## src/rtl/optical_8x8_pkg.sv

```systemverilog
// Shared definitions for the 8x8 Benes optical switch controller and its route checker:
// switch-state encodings, fabric dimensions, FSM states and the fabric wiring helpers.
package optical_8x8_pkg;

    localparam logic C_BAR       = 1'b0;
    localparam logic C_CROSS     = 1'b1;
    localparam int   C_DSTWIDTH  = 3;
    localparam int   C_PORTNUM   = 8;
    localparam int   C_SWITCHNUM = 4;
    localparam int   C_STAGENUM  = 5;
    localparam int   C_TAGS_W    = C_PORTNUM * C_DSTWIDTH;
    localparam int   C_GRANT_W   = C_STAGENUM * C_SWITCHNUM;

    typedef enum logic [1:0] {
        ST_IDLE = 2'b00,
        ST_PROP = 2'b01,
        ST_DONE = 2'b10
    } rc_state_e;

    // Lane reached after the inter-stage wiring that follows 'stage'; lane bits are {a,b,c}.
    function automatic logic [2:0] lane_wire(input logic [2:0] stage, input logic [2:0] lane);
        logic [2:0] w;
        case (stage)
            3'd0:       w = {lane[0], lane[2], lane[1]};
            3'd1, 3'd2: w = {lane[2], lane[0], lane[1]};
            3'd3:       w = {lane[1], lane[0], lane[2]};
            default:    w = lane;
        endcase
        return w;
    endfunction

    // Grant bit of switch 'sw' in 'stage' (stage*4 + sw).
    function automatic logic [4:0] grant_idx(input logic [2:0] stage, input logic [1:0] sw);
        return {stage, sw};
    endfunction

endpackage

```

## src/rtl/optical_8x8_route_check_if.sv

```systemverilog
// Request/grant inputs and route-check results exchanged with optical_8x8_route_check.
interface optical_8x8_route_check_if;

    logic [23:0] i_8x8_req;
    logic        i_8x8_valid;
    logic [19:0] i_grant_8x8;
    logic        i_grant_valid;
    logic [23:0] o_route_8x8;
    logic        o_route_valid;
    logic        o_match;
    logic        o_no_req;
    logic        o_busy;
    logic [7:0]  o_drop_cnt;

    modport master (
        output i_8x8_req, i_8x8_valid, i_grant_8x8, i_grant_valid,
        input  o_route_8x8, o_route_valid, o_match, o_no_req, o_busy, o_drop_cnt
    );

    modport slave (
        input  i_8x8_req, i_8x8_valid, i_grant_8x8, i_grant_valid,
        output o_route_8x8, o_route_valid, o_match, o_no_req, o_busy, o_drop_cnt
    );

endinterface

```

## src/rtl/optical_benes_stage.sv

```systemverilog
// One Benes stage on 8 source-id tag lanes: the four 2x2 switches, then the wiring to the next stage.
module optical_benes_stage
    import optical_8x8_pkg::*;
#(
    parameter logic P_CROSS = C_CROSS
) (
    input  logic [C_TAGS_W-1:0]    tags_i,
    input  logic [C_SWITCHNUM-1:0] sw_i,
    input  logic [2:0]             stage_i,
    output logic [C_TAGS_W-1:0]    tags_o
);

    logic [C_TAGS_W-1:0] swapped_s;

    // Switch layer: switch s owns lanes 2s and 2s+1.
    always_comb begin
        swapped_s = tags_i;
        for (int s = 0; s < C_SWITCHNUM; s++) begin
            if (sw_i[s] == P_CROSS) begin
                swapped_s[(2*s)*C_DSTWIDTH +: C_DSTWIDTH]   = tags_i[(2*s+1)*C_DSTWIDTH +: C_DSTWIDTH];
                swapped_s[(2*s+1)*C_DSTWIDTH +: C_DSTWIDTH] = tags_i[(2*s)*C_DSTWIDTH +: C_DSTWIDTH];
            end else begin
                swapped_s[(2*s)*C_DSTWIDTH +: C_DSTWIDTH]   = tags_i[(2*s)*C_DSTWIDTH +: C_DSTWIDTH];
                swapped_s[(2*s+1)*C_DSTWIDTH +: C_DSTWIDTH] = tags_i[(2*s+1)*C_DSTWIDTH +: C_DSTWIDTH];
            end
        end
    end

    // Inter-stage wiring: the wiring is a permutation, so every output lane is written once.
    always_comb begin
        tags_o = '0;
        for (int l = 0; l < C_PORTNUM; l++) begin
            tags_o[lane_wire(stage_i, 3'(l))*C_DSTWIDTH +: C_DSTWIDTH] = swapped_s[l*C_DSTWIDTH +: C_DSTWIDTH];
        end
    end

endmodule

```

## src/rtl/optical_8x8_route_check.sv

```systemverilog
// Walks a 20-bit Benes grant through the 5-stage fabric one stage per clock, recovers the
// port permutation and compares it with the request snapshotted when the check started.
module optical_8x8_route_check
    import optical_8x8_pkg::*;
#(
    parameter logic P_BAR       = C_BAR,
    parameter logic P_CROSS     = C_CROSS,
    parameter int   P_DSTWIDTH  = C_DSTWIDTH,
    parameter int   P_PORTNUM   = C_PORTNUM,
    parameter int   P_SWITCHNUM = C_SWITCHNUM,
    parameter int   P_STAGENUM  = C_STAGENUM
) (
    input  logic                      i_clk,
    input  logic                      i_rst_n,
    optical_8x8_route_check_if.slave  bus
);

    if ((P_PORTNUM != 8) || (P_DSTWIDTH != 3) || (P_SWITCHNUM != 4) || (P_STAGENUM != 5)
        || (P_BAR == P_CROSS)) begin : g_bad_cfg
        $error("optical_8x8_route_check: only the 8-port, 5-stage fabric is supported");
    end

    rc_state_e               state_q, state_d;
    logic [2:0]              stg_q, stg_d;
    logic [C_TAGS_W-1:0]     tags_q, tags_d;
    logic [C_GRANT_W-1:0]    grant_q, grant_d;
    logic [C_TAGS_W-1:0]     req_q, req_d;
    logic                    req_seen_q, req_seen_d;
    logic [C_TAGS_W-1:0]     r_exp_q, r_exp_d;
    logic                    snap_no_req_q, snap_no_req_d;
    logic [C_TAGS_W-1:0]     route_q, route_d;
    logic                    route_valid_q, route_valid_d;
    logic                    match_q, match_d;
    logic                    no_req_q, no_req_d;
    logic                    busy_q, busy_d;
    logic [7:0]              drop_q, drop_d;

    logic [C_SWITCHNUM-1:0]  grant_slice_s;
    logic [C_TAGS_W-1:0]     stage_tags_s;
    logic [C_TAGS_W-1:0]     tags_init_s;
    logic [C_TAGS_W-1:0]     route_s;

    // Switch states of the stage currently being propagated.
    always_comb begin
        grant_slice_s = '0;
        for (int sw = 0; sw < C_SWITCHNUM; sw++) begin
            grant_slice_s[sw] = grant_q[grant_idx(stg_q, 2'(sw))];
        end
    end

    // Load value: every lane carries its own port number as source tag.
    always_comb begin
        tags_init_s = '0;
        for (int l = 0; l < C_PORTNUM; l++) begin
            tags_init_s[l*C_DSTWIDTH +: C_DSTWIDTH] = 3'(l);
        end
    end

    // Invert the final lane map: output lane o holding source s means route[s] = o.
    always_comb begin
        route_s = '0;
        for (int o = 0; o < C_PORTNUM; o++) begin
            route_s[tags_q[o*C_DSTWIDTH +: C_DSTWIDTH]*C_DSTWIDTH +: C_DSTWIDTH] = 3'(o);
        end
    end

    optical_benes_stage #(
        .P_CROSS (P_CROSS)
    ) u_stage (
        .tags_i  (tags_q),
        .sw_i    (grant_slice_s),
        .stage_i (stg_q),
        .tags_o  (stage_tags_s)
    );

    // Next-state logic: request capture, drop counting and the IDLE/PROP/DONE sequence.
    always_comb begin
        state_d       = state_q;
        stg_d         = stg_q;
        tags_d        = tags_q;
        grant_d       = grant_q;
        req_d         = req_q;
        req_seen_d    = req_seen_q;
        r_exp_d       = r_exp_q;
        snap_no_req_d = snap_no_req_q;
        route_d       = route_q;
        route_valid_d = 1'b0;
        match_d       = match_q;
        no_req_d      = no_req_q;
        busy_d        = busy_q;
        drop_d        = drop_q;

        if (bus.i_8x8_valid) begin
            req_d      = bus.i_8x8_req;
            req_seen_d = 1'b1;
        end else begin
            req_d      = req_q;
            req_seen_d = req_seen_q;
        end

        if (bus.i_grant_valid && (state_q != ST_IDLE) && (drop_q != 8'hFF)) begin
            drop_d = drop_q + 8'd1;
        end else begin
            drop_d = drop_q;
        end

        case (state_q)
            ST_IDLE: begin
                if (bus.i_grant_valid) begin
                    grant_d = bus.i_grant_8x8;
                    tags_d  = tags_init_s;
                    stg_d   = 3'd0;
                    // A request arriving in the same cycle bypasses into the snapshot.
                    if (bus.i_8x8_valid) begin
                        r_exp_d = bus.i_8x8_req;
                    end else begin
                        r_exp_d = req_q;
                    end
                    snap_no_req_d = !(req_seen_q || bus.i_8x8_valid);
                    busy_d        = 1'b1;
                    state_d       = ST_PROP;
                end else begin
                    state_d = ST_IDLE;
                end
            end
            ST_PROP: begin
                tags_d = stage_tags_s;
                if (stg_q == 3'd4) begin
                    state_d = ST_DONE;
                end else begin
                    stg_d = stg_q + 3'd1;
                end
            end
            ST_DONE: begin
                route_d       = route_s;
                match_d       = (route_s == r_exp_q) && !snap_no_req_q;
                no_req_d      = snap_no_req_q;
                route_valid_d = 1'b1;
                busy_d        = 1'b0;
                state_d       = ST_IDLE;
            end
            default: begin
                busy_d  = 1'b0;
                state_d = ST_IDLE;
            end
        endcase
    end

    // State and output registers.
    always_ff @(posedge i_clk or negedge i_rst_n) begin
        if (!i_rst_n) begin
            state_q       <= ST_IDLE;
            stg_q         <= 3'd0;
            tags_q        <= '0;
            grant_q       <= '0;
            req_q         <= '0;
            req_seen_q    <= 1'b0;
            r_exp_q       <= '0;
            snap_no_req_q <= 1'b0;
            route_q       <= '0;
            route_valid_q <= 1'b0;
            match_q       <= 1'b0;
            no_req_q      <= 1'b0;
            busy_q        <= 1'b0;
            drop_q        <= 8'd0;
        end else begin
            state_q       <= state_d;
            stg_q         <= stg_d;
            tags_q        <= tags_d;
            grant_q       <= grant_d;
            req_q         <= req_d;
            req_seen_q    <= req_seen_d;
            r_exp_q       <= r_exp_d;
            snap_no_req_q <= snap_no_req_d;
            route_q       <= route_d;
            route_valid_q <= route_valid_d;
            match_q       <= match_d;
            no_req_q      <= no_req_d;
            busy_q        <= busy_d;
            drop_q        <= drop_d;
        end
    end

    assign bus.o_route_8x8   = route_q;
    assign bus.o_route_valid = route_valid_q;
    assign bus.o_match       = match_q;
    assign bus.o_no_req      = no_req_q;
    assign bus.o_busy        = busy_q;
    assign bus.o_drop_cnt    = drop_q;

endmodule
```

## src/flat_wrapper.sv

```systemverilog
// flat-port wrapper written by rule: the top's interface ports become plain ports
module optical_8x8_route_check_flat import optical_8x8_pkg::*;
#(
    parameter logic P_BAR       = C_BAR,
    parameter logic P_CROSS     = C_CROSS,
    parameter int   P_DSTWIDTH  = C_DSTWIDTH,
    parameter int   P_PORTNUM   = C_PORTNUM,
    parameter int   P_SWITCHNUM = C_SWITCHNUM,
    parameter int   P_STAGENUM  = C_STAGENUM
)
  (i_clk, i_rst_n, bus_i_8x8_req, bus_i_8x8_valid, bus_i_grant_8x8, bus_i_grant_valid, bus_o_route_8x8, bus_o_route_valid, bus_o_match, bus_o_no_req, bus_o_busy, bus_o_drop_cnt);
  optical_8x8_route_check_if bus_i ();
  input  logic i_clk;
  input  logic i_rst_n;
  input wire logic [$bits(bus_i.i_8x8_req)-1:0] bus_i_8x8_req;
  input wire logic [$bits(bus_i.i_8x8_valid)-1:0] bus_i_8x8_valid;
  input wire logic [$bits(bus_i.i_grant_8x8)-1:0] bus_i_grant_8x8;
  input wire logic [$bits(bus_i.i_grant_valid)-1:0] bus_i_grant_valid;
  output wire logic [$bits(bus_i.o_route_8x8)-1:0] bus_o_route_8x8;
  output wire logic [$bits(bus_i.o_route_valid)-1:0] bus_o_route_valid;
  output wire logic [$bits(bus_i.o_match)-1:0] bus_o_match;
  output wire logic [$bits(bus_i.o_no_req)-1:0] bus_o_no_req;
  output wire logic [$bits(bus_i.o_busy)-1:0] bus_o_busy;
  output wire logic [$bits(bus_i.o_drop_cnt)-1:0] bus_o_drop_cnt;
  assign bus_i.i_8x8_req = bus_i_8x8_req;
  assign bus_i.i_8x8_valid = bus_i_8x8_valid;
  assign bus_i.i_grant_8x8 = bus_i_grant_8x8;
  assign bus_i.i_grant_valid = bus_i_grant_valid;
  assign bus_o_route_8x8 = bus_i.o_route_8x8;
  assign bus_o_route_valid = bus_i.o_route_valid;
  assign bus_o_match = bus_i.o_match;
  assign bus_o_no_req = bus_i.o_no_req;
  assign bus_o_busy = bus_i.o_busy;
  assign bus_o_drop_cnt = bus_i.o_drop_cnt;
  optical_8x8_route_check #(.P_BAR(P_BAR), .P_CROSS(P_CROSS), .P_DSTWIDTH(P_DSTWIDTH), .P_PORTNUM(P_PORTNUM), .P_SWITCHNUM(P_SWITCHNUM), .P_STAGENUM(P_STAGENUM)) u_core (.i_clk(i_clk), .i_rst_n(i_rst_n), .bus(bus_i));
endmodule
```

## config.mk

```make
export PLATFORM = asap7
export DESIGN_NAME = optical_8x8_route_check_flat
export DESIGN_NICKNAME = d
export VERILOG_FILES = /design/src/rtl/optical_8x8_pkg.sv /design/src/rtl/optical_8x8_route_check_if.sv /design/src/rtl/optical_benes_stage.sv /design/src/rtl/optical_8x8_route_check.sv /design/src/flat_wrapper.sv
export SDC_FILE = /design/constraint.sdc
export NUM_CORES = 1
export LEC_CHECK = 0
export ABC_CLOCK_PERIOD_IN_PS = 568
export BUFFER_PORTS_ARGS = -buffer_cell BUFx4_ASAP7_75t_R
export CORE_ASPECT_RATIO = 1.5
export CORE_MARGIN = 1
export CORE_UTILIZATION = 25
export CORNER = BC
export DETAILED_ROUTE_END_ITERATION = 10
export MAX_ROUTING_LAYER = M5
export SYNTH_ARGS = -nofsm -noshare
export SYNTH_HDL_FRONTEND = slang
export SYNTH_HIERARCHICAL = 1
export SYNTH_MINIMUM_KEEP_SIZE = 0
export SYNTH_SLANG_ARGS = --single-unit
```

## constraint.sdc

```tcl
# times in ps, capacitances in fF
create_clock -name i_clk -period 568 [get_ports i_clk]
set_clock_uncertainty 15 [all_clocks]
set_input_delay 142 -clock i_clk [delete_from_list [all_inputs] [get_ports i_clk]]
set_output_delay 142 -clock i_clk [all_outputs]
set_load 2 [all_outputs]
```

==> metrics.txt, run 1 <==
M3 wire length=1387 um; max-cap violations=0; Tcrit/Tclk final=58.63%; Post-Synthesis Cell Area=114.0 um^2; number of detailed-route iterations in the first pass=4; clock transition at the registers of the reported paths=10 ps; worst slew pin tran=175.7 ps; count of yosys warnings during synthesis=34; family with the most delay on the worst path=compound AO/OA/AOI/OAI gates; number of global-route vias before repair=7170; most used cells in the layout excluding fill and tap cells=DFFASRHQNx1_ASAP7_75t_R, TIEHIx1_ASAP7_75t_R, AO21x1_ASAP7_75t_R; Fillers=2026; path type of the worst setup path=register to register; static leakage=68.15 nW; CP max stage delay=69 ps; effective utilization at floorplan=25.29%; total power draw=2.643 mW; prevailing post-synth register cell=DFFASRHQNx1_ASAP7_75t_R; total half-perimeter wirelength after legalization and detailed placement=2014 um; number of DRC markers in iteration 0=214; Row Count=96; Final Net Count=1041; Diodes inserted=0; placeable core area=450.7 um^2; CTS-repair resized insts=0; library cell contributing the largest single delay on the critical path=DFFASRHQNx1_ASAP7_75t_R; total length of routed wires=2673 um; Post-DRT Antenna Nets=0; fraction of registers with async set or reset after synthesis=100.0%; number of vias per cell=6.850; largest net degree at the start of global routing=114; buffer count from post-CTS setup fixing=0; M2 routing resource usage after global routing=12.96%; CTS Sinks=135; synthesis-to-finish area growth=20.06%; RSZ-0062 raised after global routing=no; die span in x=19.43 um; Max Slew Vio Count=0; pwr dens=19310 mW/mm^2; clock insertion delay at the later pin of the skew report=61 ps; M3 track demand over resource in global routing=12.51%; total global-route track usage=7.783%; worst path cell trace=INVx1 -> OA211x2 -> INVx1 -> AO32x1 -> AND2x2 -> AO21x1 -> OA22x2 -> OA22x2 -> AO32x1; final weighted congestion in routability-driven placement=0.6321; Port Buffer Count=83; most heavily used metal layer in global routing=M2; achievable clock frequency=3003 MHz; Tmin final=333.0 ps; maximum vdd drop=4.259 mV; die span in y=28.15 um; flops & latches, synth=135; drc violations=0; CTS tree=built; sequential element share of the synthesized area=44.90%; tightest slew margin relative to the limit=45.09%; crit-path max FO=14; Crit. End Element=register; CTS root buf=BUFx8_ASAP7_75t_R; number of endpoints failing setup at the final stage=0; TritonCTS buffer count=17; arrival time at the worst endpoint=368 ps; total via count after detailed routing=8200; class of the worst hold path=register to register; wire per inst=2.233 um; accumulated negative setup slack=0 ps; M4 WL=186 um; number of H-tree levels=4; required time reported for the critical path endpoint=603 ps; run status=finished, final reports clean; area of the die=547.0 um^2; routed length on M2=1003 um; Global Route M4 Usage=1.477%; number of buffers and inverters on the critical path=2; cts hold-fix bufs=0; number of library cell types mapped by synthesis=48; global-route wire length before repair=4078 um; CTS Buffer Depth=2; share of final-layout standard cells stronger than drive strength 1=32.24%; remaining global-route overflow=0; Post-Syn Instances=804; number of hold-slack violations in the final timing report=0; crit start category=register; post-synthesis area per instance=0.1418 um^2; count of boundary I/O pins=84
-- stage by stage --
step	setup WS, ps	instances	hold WS, ps	utilization [%]	area [um^2]
6_report	235.0	1197	22.48	30.36	136.8
5_1_grt	224.2	1197	23.02	30.36	136.8
4_1_cts	234.1	1196	22.42	30.29	136.5
3_5_place_dp	213.1	1165	22.24	28.80	129.8
3_3_place_gp	215.1	1165	22.70	28.80	129.8
2_1_floorplan	283.3	938	20.86	-	119.8
-- area by class of cell --
class | instances | area, um^2 | share of cell area [%]
multi-input cells | 515 | 53.28 | 38.93
flip-flops and latches | 135 | 51.18 | 37.40
tie cells | 135 | 5.905 | 4.315
repair buffers | 89 | 9.346 | 6.830
clock buffers | 21 | 5.861 | 4.283
inverters | 100 | 4.826 | 3.527
clock inverters | 10 | 0.8456 | 0.6180
well taps | 192 | 5.599 | 4.092
-- where the power goes --
group / leakage, nW / switching [mW] / internal, mW
Sequential: 15.7 / 0.191 / 0.555
Combinational: 46.0 / 0.660 / 0.760
Clock: 6.46 / 0.175 / 0.303
Total: 68.1 / 1.03 / 1.62
-- cells in the mapped netlist (12+ instances only) --
cell type,instances,share of area (%)
DFFASRHQNx1_ASAP7_75t_R,135,45
AO21x1_ASAP7_75t_R,98,7.5
INVx1_ASAP7_75t_R,81,3.1
OA21x2_ASAP7_75t_R,54,4.8
NAND2x1_ASAP7_75t_R,50,3.8
NOR2x1_ASAP7_75t_R,49,3.8
AND2x2_ASAP7_75t_R,44,3.4
BUFx2_ASAP7_75t_R,36,2.3
AO32x1_ASAP7_75t_R,29,3.0
OR3x1_ASAP7_75t_R,23,1.8
AND3x1_ASAP7_75t_R,22,1.7
INVx2_ASAP7_75t_R,15,0.77
AO21x2_ASAP7_75t_R,14,1.3
AO22x1_ASAP7_75t_R,14,1.6
AOI22x1_ASAP7_75t_R,12,1.5
-- sequential cells by signal, summed over array words and instances (netlist names) --
register and flops:
u_core/bus.o_busy 1, u_core/stg_q 3, u_core/bus.o_route_8x8 24, u_core/tags_q 24, u_core/bus.o_match 1, u_core/req_q 24, u_core/req_seen_q 1, u_core/snap_no_req_q 1
u_core/bus.o_route_valid 1, u_core/bus.o_drop_cnt 8, u_core/grant_q 20, u_core/bus.o_no_req 1, u_core/r_exp_q 24, u_core/state_q 2
-- cells by family after synthesis --
family | Yosys count | share of synthesized area (%)
buffers and inverters | 153 | 8.328
DFF | 135 | 44.90
AOI/OAI and AO/OA | 269 | 25.50
and+or+nand+nor | 222 | 17.81
xor gates and xnor gates | 24 | 3.428
other | 1 | 0.03838
-- path summary, 6_finish.rpt --
kind,start,endpoint,slack [ps],cells after the start
worst max-delay path,u_core/stg_q[0],u_core/tags_q[11],235,9
worst min-delay path,u_core/req_seen_q,u_core/req_seen_q,22,1
worst max register to register,u_core/stg_q[0],u_core/tags_q[11],235,9
worst min register to register,u_core/req_seen_q,u_core/req_seen_q,22,1
max in group asynchronous,i_rst_n,u_core/tags_q[19],346,3
min in group asynchronous,i_rst_n,u_core/bus.o_route_8x8[15],75,1
-- per-layer routing --
metal | up-vias | part of all wire [%]
M7 | - | 0
M6 | 0 | 0
M5 | 0 | 3.6
M4 | 68 | 7.0
M3 | 493 | 52
M2 | 4621 | 38
M1 | 3018 | -
Power figures use the tool's default switching activity.
==> inputs of run 2 (changes only) <==
--- a/config.mk
+++ b/config.mk
@@ -5,7 +5,7 @@
 export SDC_FILE = /design/constraint.sdc
 export NUM_CORES = 1
 export LEC_CHECK = 0
-export ABC_CLOCK_PERIOD_IN_PS = 568
+export ABC_CLOCK_PERIOD_IN_PS = 280
 export BUFFER_PORTS_ARGS = -buffer_cell BUFx4_ASAP7_75t_R
 export CORE_ASPECT_RATIO = 1.5
 export CORE_MARGIN = 1
==> constraint.sdc (replaced) <==
# times in ps, capacitances in fF
create_clock -name i_clk -period 280 [get_ports i_clk]
set_clock_uncertainty 15 [all_clocks]
set_input_delay 70 -clock i_clk [delete_from_list [all_inputs] [get_ports i_clk]]
set_output_delay 70 -clock i_clk [all_outputs]
set_load 2 [all_outputs]
==> metrics.txt, run 2 (synthesis results as in run 1) <==
M3 track demand over resource in global routing=13.00%; Max Slew Vio Count=0; share of final-layout standard cells stronger than drive strength 1=36.01%; effective utilization at floorplan=25.29%; CTS Sinks=135; RSZ-0062 raised after global routing=no; clock insertion delay at the later pin of the skew report=60 ps; accumulated negative setup slack=0 ps; most heavily used metal layer in global routing=M2; path type of the worst setup path=register to register; largest net degree at the start of global routing=42; final weighted congestion in routability-driven placement=0.6077; clock transition at the registers of the reported paths=10 ps; number of hold-slack violations in the final timing report=0; Post-DRT Antenna Nets=0; total half-perimeter wirelength after legalization and detailed placement=2145 um; pwr dens=39460 mW/mm^2; class of the worst hold path=input port to asynchronous set/reset pin; worst slew pin tran=108.8 ps; tightest slew margin relative to the limit=66.01%; most used cells in the layout excluding fill and tap cells=DFFASRHQNx1_ASAP7_75t_R, TIEHIx1_ASAP7_75t_R, AO21x1_ASAP7_75t_R; M2 routing resource usage after global routing=13.20%; die span in y=28.15 um; area of the die=547.0 um^2; Row Count=96; Tcrit/Tclk final=96.64%; required time reported for the critical path endpoint=311 ps; CTS Buffer Depth=2; global-route wire length before repair=4229 um; run status=finished, final reports clean; count of boundary I/O pins=84; crit start category=register; number of vias per cell=6.734; placeable core area=450.7 um^2; count of placed standard cells in the final layout, fillers left out=1250; total via count after detailed routing=8418; max-cap violations=0; synthesis-to-finish area growth=25.06%; static leakage=73.31 nW; total global-route track usage=8.084%; number of DRC markers in iteration 0=212; CTS root buf=BUFx8_ASAP7_75t_R; Global Route M4 Usage=1.598%; drc violations=0; arrival time at the worst endpoint=302 ps; number of detailed-route iterations in the first pass=4; reg2reg setup slack=9 ps; number of endpoints failing setup at the final stage=0; Worst R2R Start=u_core/tags_q[6]; achievable clock frequency=3695 MHz; remaining global-route overflow=0; Final Net Count=1094; final setup slack of the worst path=9.400 ps; total length of routed wires=2775 um; crit-path max FO=4; CTS tree=built; wire per inst=2.220 um; maximum vdd drop=8.308 mV; Crit. End Element=register; die span in x=19.43 um; number of cells on the worst reg-to-reg path=8; # placed instances=1216; Tmin final=270.6 ps; number of global-route vias before repair=7664; Place WS=7.667 ps; TritonCTS buffer count=17; Port Buffer Count=83; number of H-tree levels=4; Diodes inserted=0; reg2reg end=u_core/bus.o_match; Final Hold Slack=11.23 ps
## run 2: cell types whose count changed in the layout (fill, tap and decap cells not counted)
cell and change:
AO32x1_ASAP7_75t_R -4, AO32x2_ASAP7_75t_R +4, BUFx12_ASAP7_75t_R +1, BUFx6f_ASAP7_75t_R +11
CKINVDCx5p33_ASAP7_75t_R +1, BUFx16f_ASAP7_75t_R -1, BUFx8_ASAP7_75t_R +2, BUFx3_ASAP7_75t_R +42
INVx3_ASAP7_75t_R -3
## run 2: metal layers
layer  vias to the layer above  wire length [um]
M1                        3124                 -
M2                        4746              1026
M3                         473              1434
M4                          75               191
M5                           0               122
M6                           0                 0
M7                           -                 0
## run 2: power breakdown
part	leakage, nW	internal, mW	total [mW]	switching, mW
clock network	6.89	0.665	1.02	0.356
registers	15.7	1.13	1.34	0.217
logic	50.7	1.70	3.26	1.56
## run 2: worst max-delay path, stage by stage, from the launching register on
cell	delay (ps)
DFFASRHQNx1_ASAP7_75t_R	56
NOR2x1_ASAP7_75t_R	19
AO32x1_ASAP7_75t_R	27
AO222x2_ASAP7_75t_R	34
XOR2x2_ASAP7_75t_R	26
AND4x1_ASAP7_75t_R	20
AND4x1_ASAP7_75t_R	23
AND3x1_ASAP7_75t_R	18
AO32x2_ASAP7_75t_R	20
## run 2: worst max path at each step
stage	depth (start not counted)	start	slack, ps	endpoint
6_report	8	u_core/tags_q[6]	9	u_core/bus.o_match
5_1_grt	10	u_core/stg_q[0]	2	u_core/tags_q[13]
4_1_cts	10	u_core/stg_q[0]	2	u_core/tags_q[6]
3_5_place_dp	10	u_core/stg_q[0]	8	u_core/tags_q[8]
3_3_place_gp	10	u_core/stg_q[0]	11	u_core/tags_q[8]
2_1_floorplan	10	u_core/stg_q[0]	18	u_core/tags_q[11]
## run 2: timing repair
| action | in CTS | in global routing |
|---|---|---|
| endpoints found under the setup margin | 1 | 13 |
| gates resized for setup | 0 | 4 |
| gates cloned | 0 | 0 |
| hold buffers | 0 | 1 |
| setup buffers | 2 | 0 |
| hold endpoints to repair | 0 | 1 |
## run 2: cell type report
type / count / area, um^2
Clock buffer: 23 / 6.371
Clock inverter: 8 / 0.9477
Fill cell: 2060 / 308.2
Inverter: 100 / 4.826
Multi-Input combinational cell: 515 / 53.33
Sequential cell: 135 / 51.18
Tap cell: 192 / 5.599
Tie cell: 135 / 5.905
Timing Repair Buffer: 142 / 14.38
## run 2: per-stage QoR
stage / total power [mW] / utilization, % / cell area (um^2)
after floorplan: 3.966 / - / 119.8
after detailed placement: 4.593 / 29.92 / 134.9
after CTS: 5.633 / 31.60 / 142.4
final: 5.624 / 31.63 / 142.5
after global placement: 4.586 / 29.92 / 134.9
after global routing: 5.810 / 31.63 / 142.5
==> inputs of run 3 (changes only) <==
--- a/config.mk
+++ b/config.mk
@@ -11,6 +11,7 @@
 export CORE_MARGIN = 1
 export CORE_UTILIZATION = 25
 export CORNER = BC
+export CTS_BUF_LIST = BUFx2_ASAP7_75t_R BUFx4_ASAP7_75t_R BUFx8_ASAP7_75t_R
 export DETAILED_ROUTE_END_ITERATION = 10
 export MAX_ROUTING_LAYER = M5
 export SYNTH_ARGS = -nofsm -noshare
==> metrics.txt, run 3 (synthesis results as in run 1) <==
run status=finished, final reports clean; area of the die=547.0 um^2; clock insertion delay at the later pin of the skew report=51 ps; number of endpoints failing setup at the final stage=0; placeable core area=450.7 um^2; pwr dens=37540 mW/mm^2; CTS tree=built; Final Hold Slack=9.835 ps; required time reported for the critical path endpoint=302 ps; Tmin final=277.1 ps; die span in x=19.43 um; tightest slew margin relative to the limit=66.73%; arrival time at the worst endpoint=299 ps; Post-DRT Antenna Nets=0; buffer count from post-CTS setup fixing=0; CTS Buffer Depth=2; die span in y=28.15 um; static leakage=69.76 nW; achievable clock frequency=3609 MHz; number of H-tree levels=4; Max Slew Vio Count=0; clock transition at the registers of the reported paths=13 ps; maximum vdd drop=6.259 mV; number of global-route vias before repair=7626; remaining global-route overflow=0; Diodes inserted=0; crit-path max FO=11; final weighted congestion in routability-driven placement=0.6077; Port Buffer Count=83; Tcrit/Tclk final=98.97%; Crit. End Element=register; most used cells in the layout excluding fill and tap cells=DFFASRHQNx1_ASAP7_75t_R, TIEHIx1_ASAP7_75t_R, AO21x1_ASAP7_75t_R; count of boundary I/O pins=84; accumulated negative setup slack=0 ps; max-cap violations=0; cell area reported after detailed placement=134.9 um^2; design area=139.5 um^2; class of the worst hold path=input port to asynchronous set/reset pin; CTS Sinks=135; count of placed standard cells in the final layout, fillers left out=1247; path type of the worst setup path=register to register; number of detailed-route iterations in the first pass=4; total power draw=5.239 mW; # placed instances=1216; number of DRC markers in iteration 0=231; RSZ-0062 raised after global routing=no; global-route wire length before repair=4220 um; synthesis-to-finish area growth=22.43%; share of final-layout standard cells stronger than drive strength 1=35.73%; total via count after detailed routing=8332; reg2reg setup slack=3 ps; number of hold-slack violations in the final timing report=0; number of vias per cell=6.682; worst slew pin tran=106.5 ps; Final Net Count=1091; total global-route track usage=8.078%; largest net degree at the start of global routing=42; drc violations=0; Row Count=96; total half-perimeter wirelength after legalization and detailed placement=2145 um; crit start category=register; wire per inst=2.218 um; total length of routed wires=2766 um; CTS root buf=BUFx8_ASAP7_75t_R; TritonCTS buffer count=17; effective utilization at floorplan=25.29%
## run 3: cell type report
| cell class | instances | area [um^2] |
|---|---|---|
| well taps | 192 | 5.599 |
| inverters | 100 | 4.826 |
| repair buffers | 139 | 14.07 |
| fillers | 2062 | 311.2 |
| clock buffers | 21 | 3.572 |
| multi-input cells | 515 | 53.32 |
| flip-flops and latches | 135 | 51.18 |
| tie cells | 135 | 5.905 |
| clock inverters | 10 | 1.064 |
## run 3: metal layers
layer  part of all wire (%)  wire [um]  up-vias  track usage (%)
M1                        -          -     3118                -
M2                       37       1029     4657            13.15
M3                       52       1426      478            13.00
M4                      6.8        189       79            1.725
M5                      4.3        120        0            2.328
M6                        0          0        0                -
M7                        0          0        -                -
## run 3: worst paths after layout
check                                      to         startpoint  depth (start not counted)
min reg2reg                 u_core/req_seen_q  u_core/req_seen_q                          1
max reg2reg                u_core/bus.o_match   u_core/tags_q[8]                          8
min in group i_clk          u_core/req_seen_q  u_core/req_seen_q                          1
max                        u_core/bus.o_match   u_core/tags_q[8]                          8
min                          u_core/req_q[13]            i_rst_n                          1
max in group asynchronous   u_core/tags_q[11]            i_rst_n                          2
## run 3: critical path, stage by stage (launching register included)
cell and delay (ps):
DFFASRHQNx1_ASAP7_75t_R 65, INVx2_ASAP7_75t_R 18, AND3x1_ASAP7_75t_R 17, OR4x1_ASAP7_75t_R 27, OA211x2_ASAP7_75t_R 28, OA33x2_ASAP7_75t_R 31
XNOR2x1_ASAP7_75t_R 10, AND5x1_ASAP7_75t_R 30, AO32x2_ASAP7_75t_R 21
## run 3: what timing repair did
action                     in CTS  in global routing
setup endpoints to repair       0                  7
hold buffers                    0                  0
resized for setup               0                  3
## run 3: power by group
group / internal, mW / switching (mW)
Sequential: 1.12 / 0.222
Clock: 0.347 / 0.300
Combinational: 1.69 / 1.56
## run 3: stage by stage
step | utilization (%) | worst slack, ps
after floorplan | - | 17.66
after global placement | 29.92 | 10.52
after detailed placement | 29.92 | 7.667
after CTS | 30.95 | 2.544
after global routing | 30.96 | 0.5941
final | 30.96 | 2.880
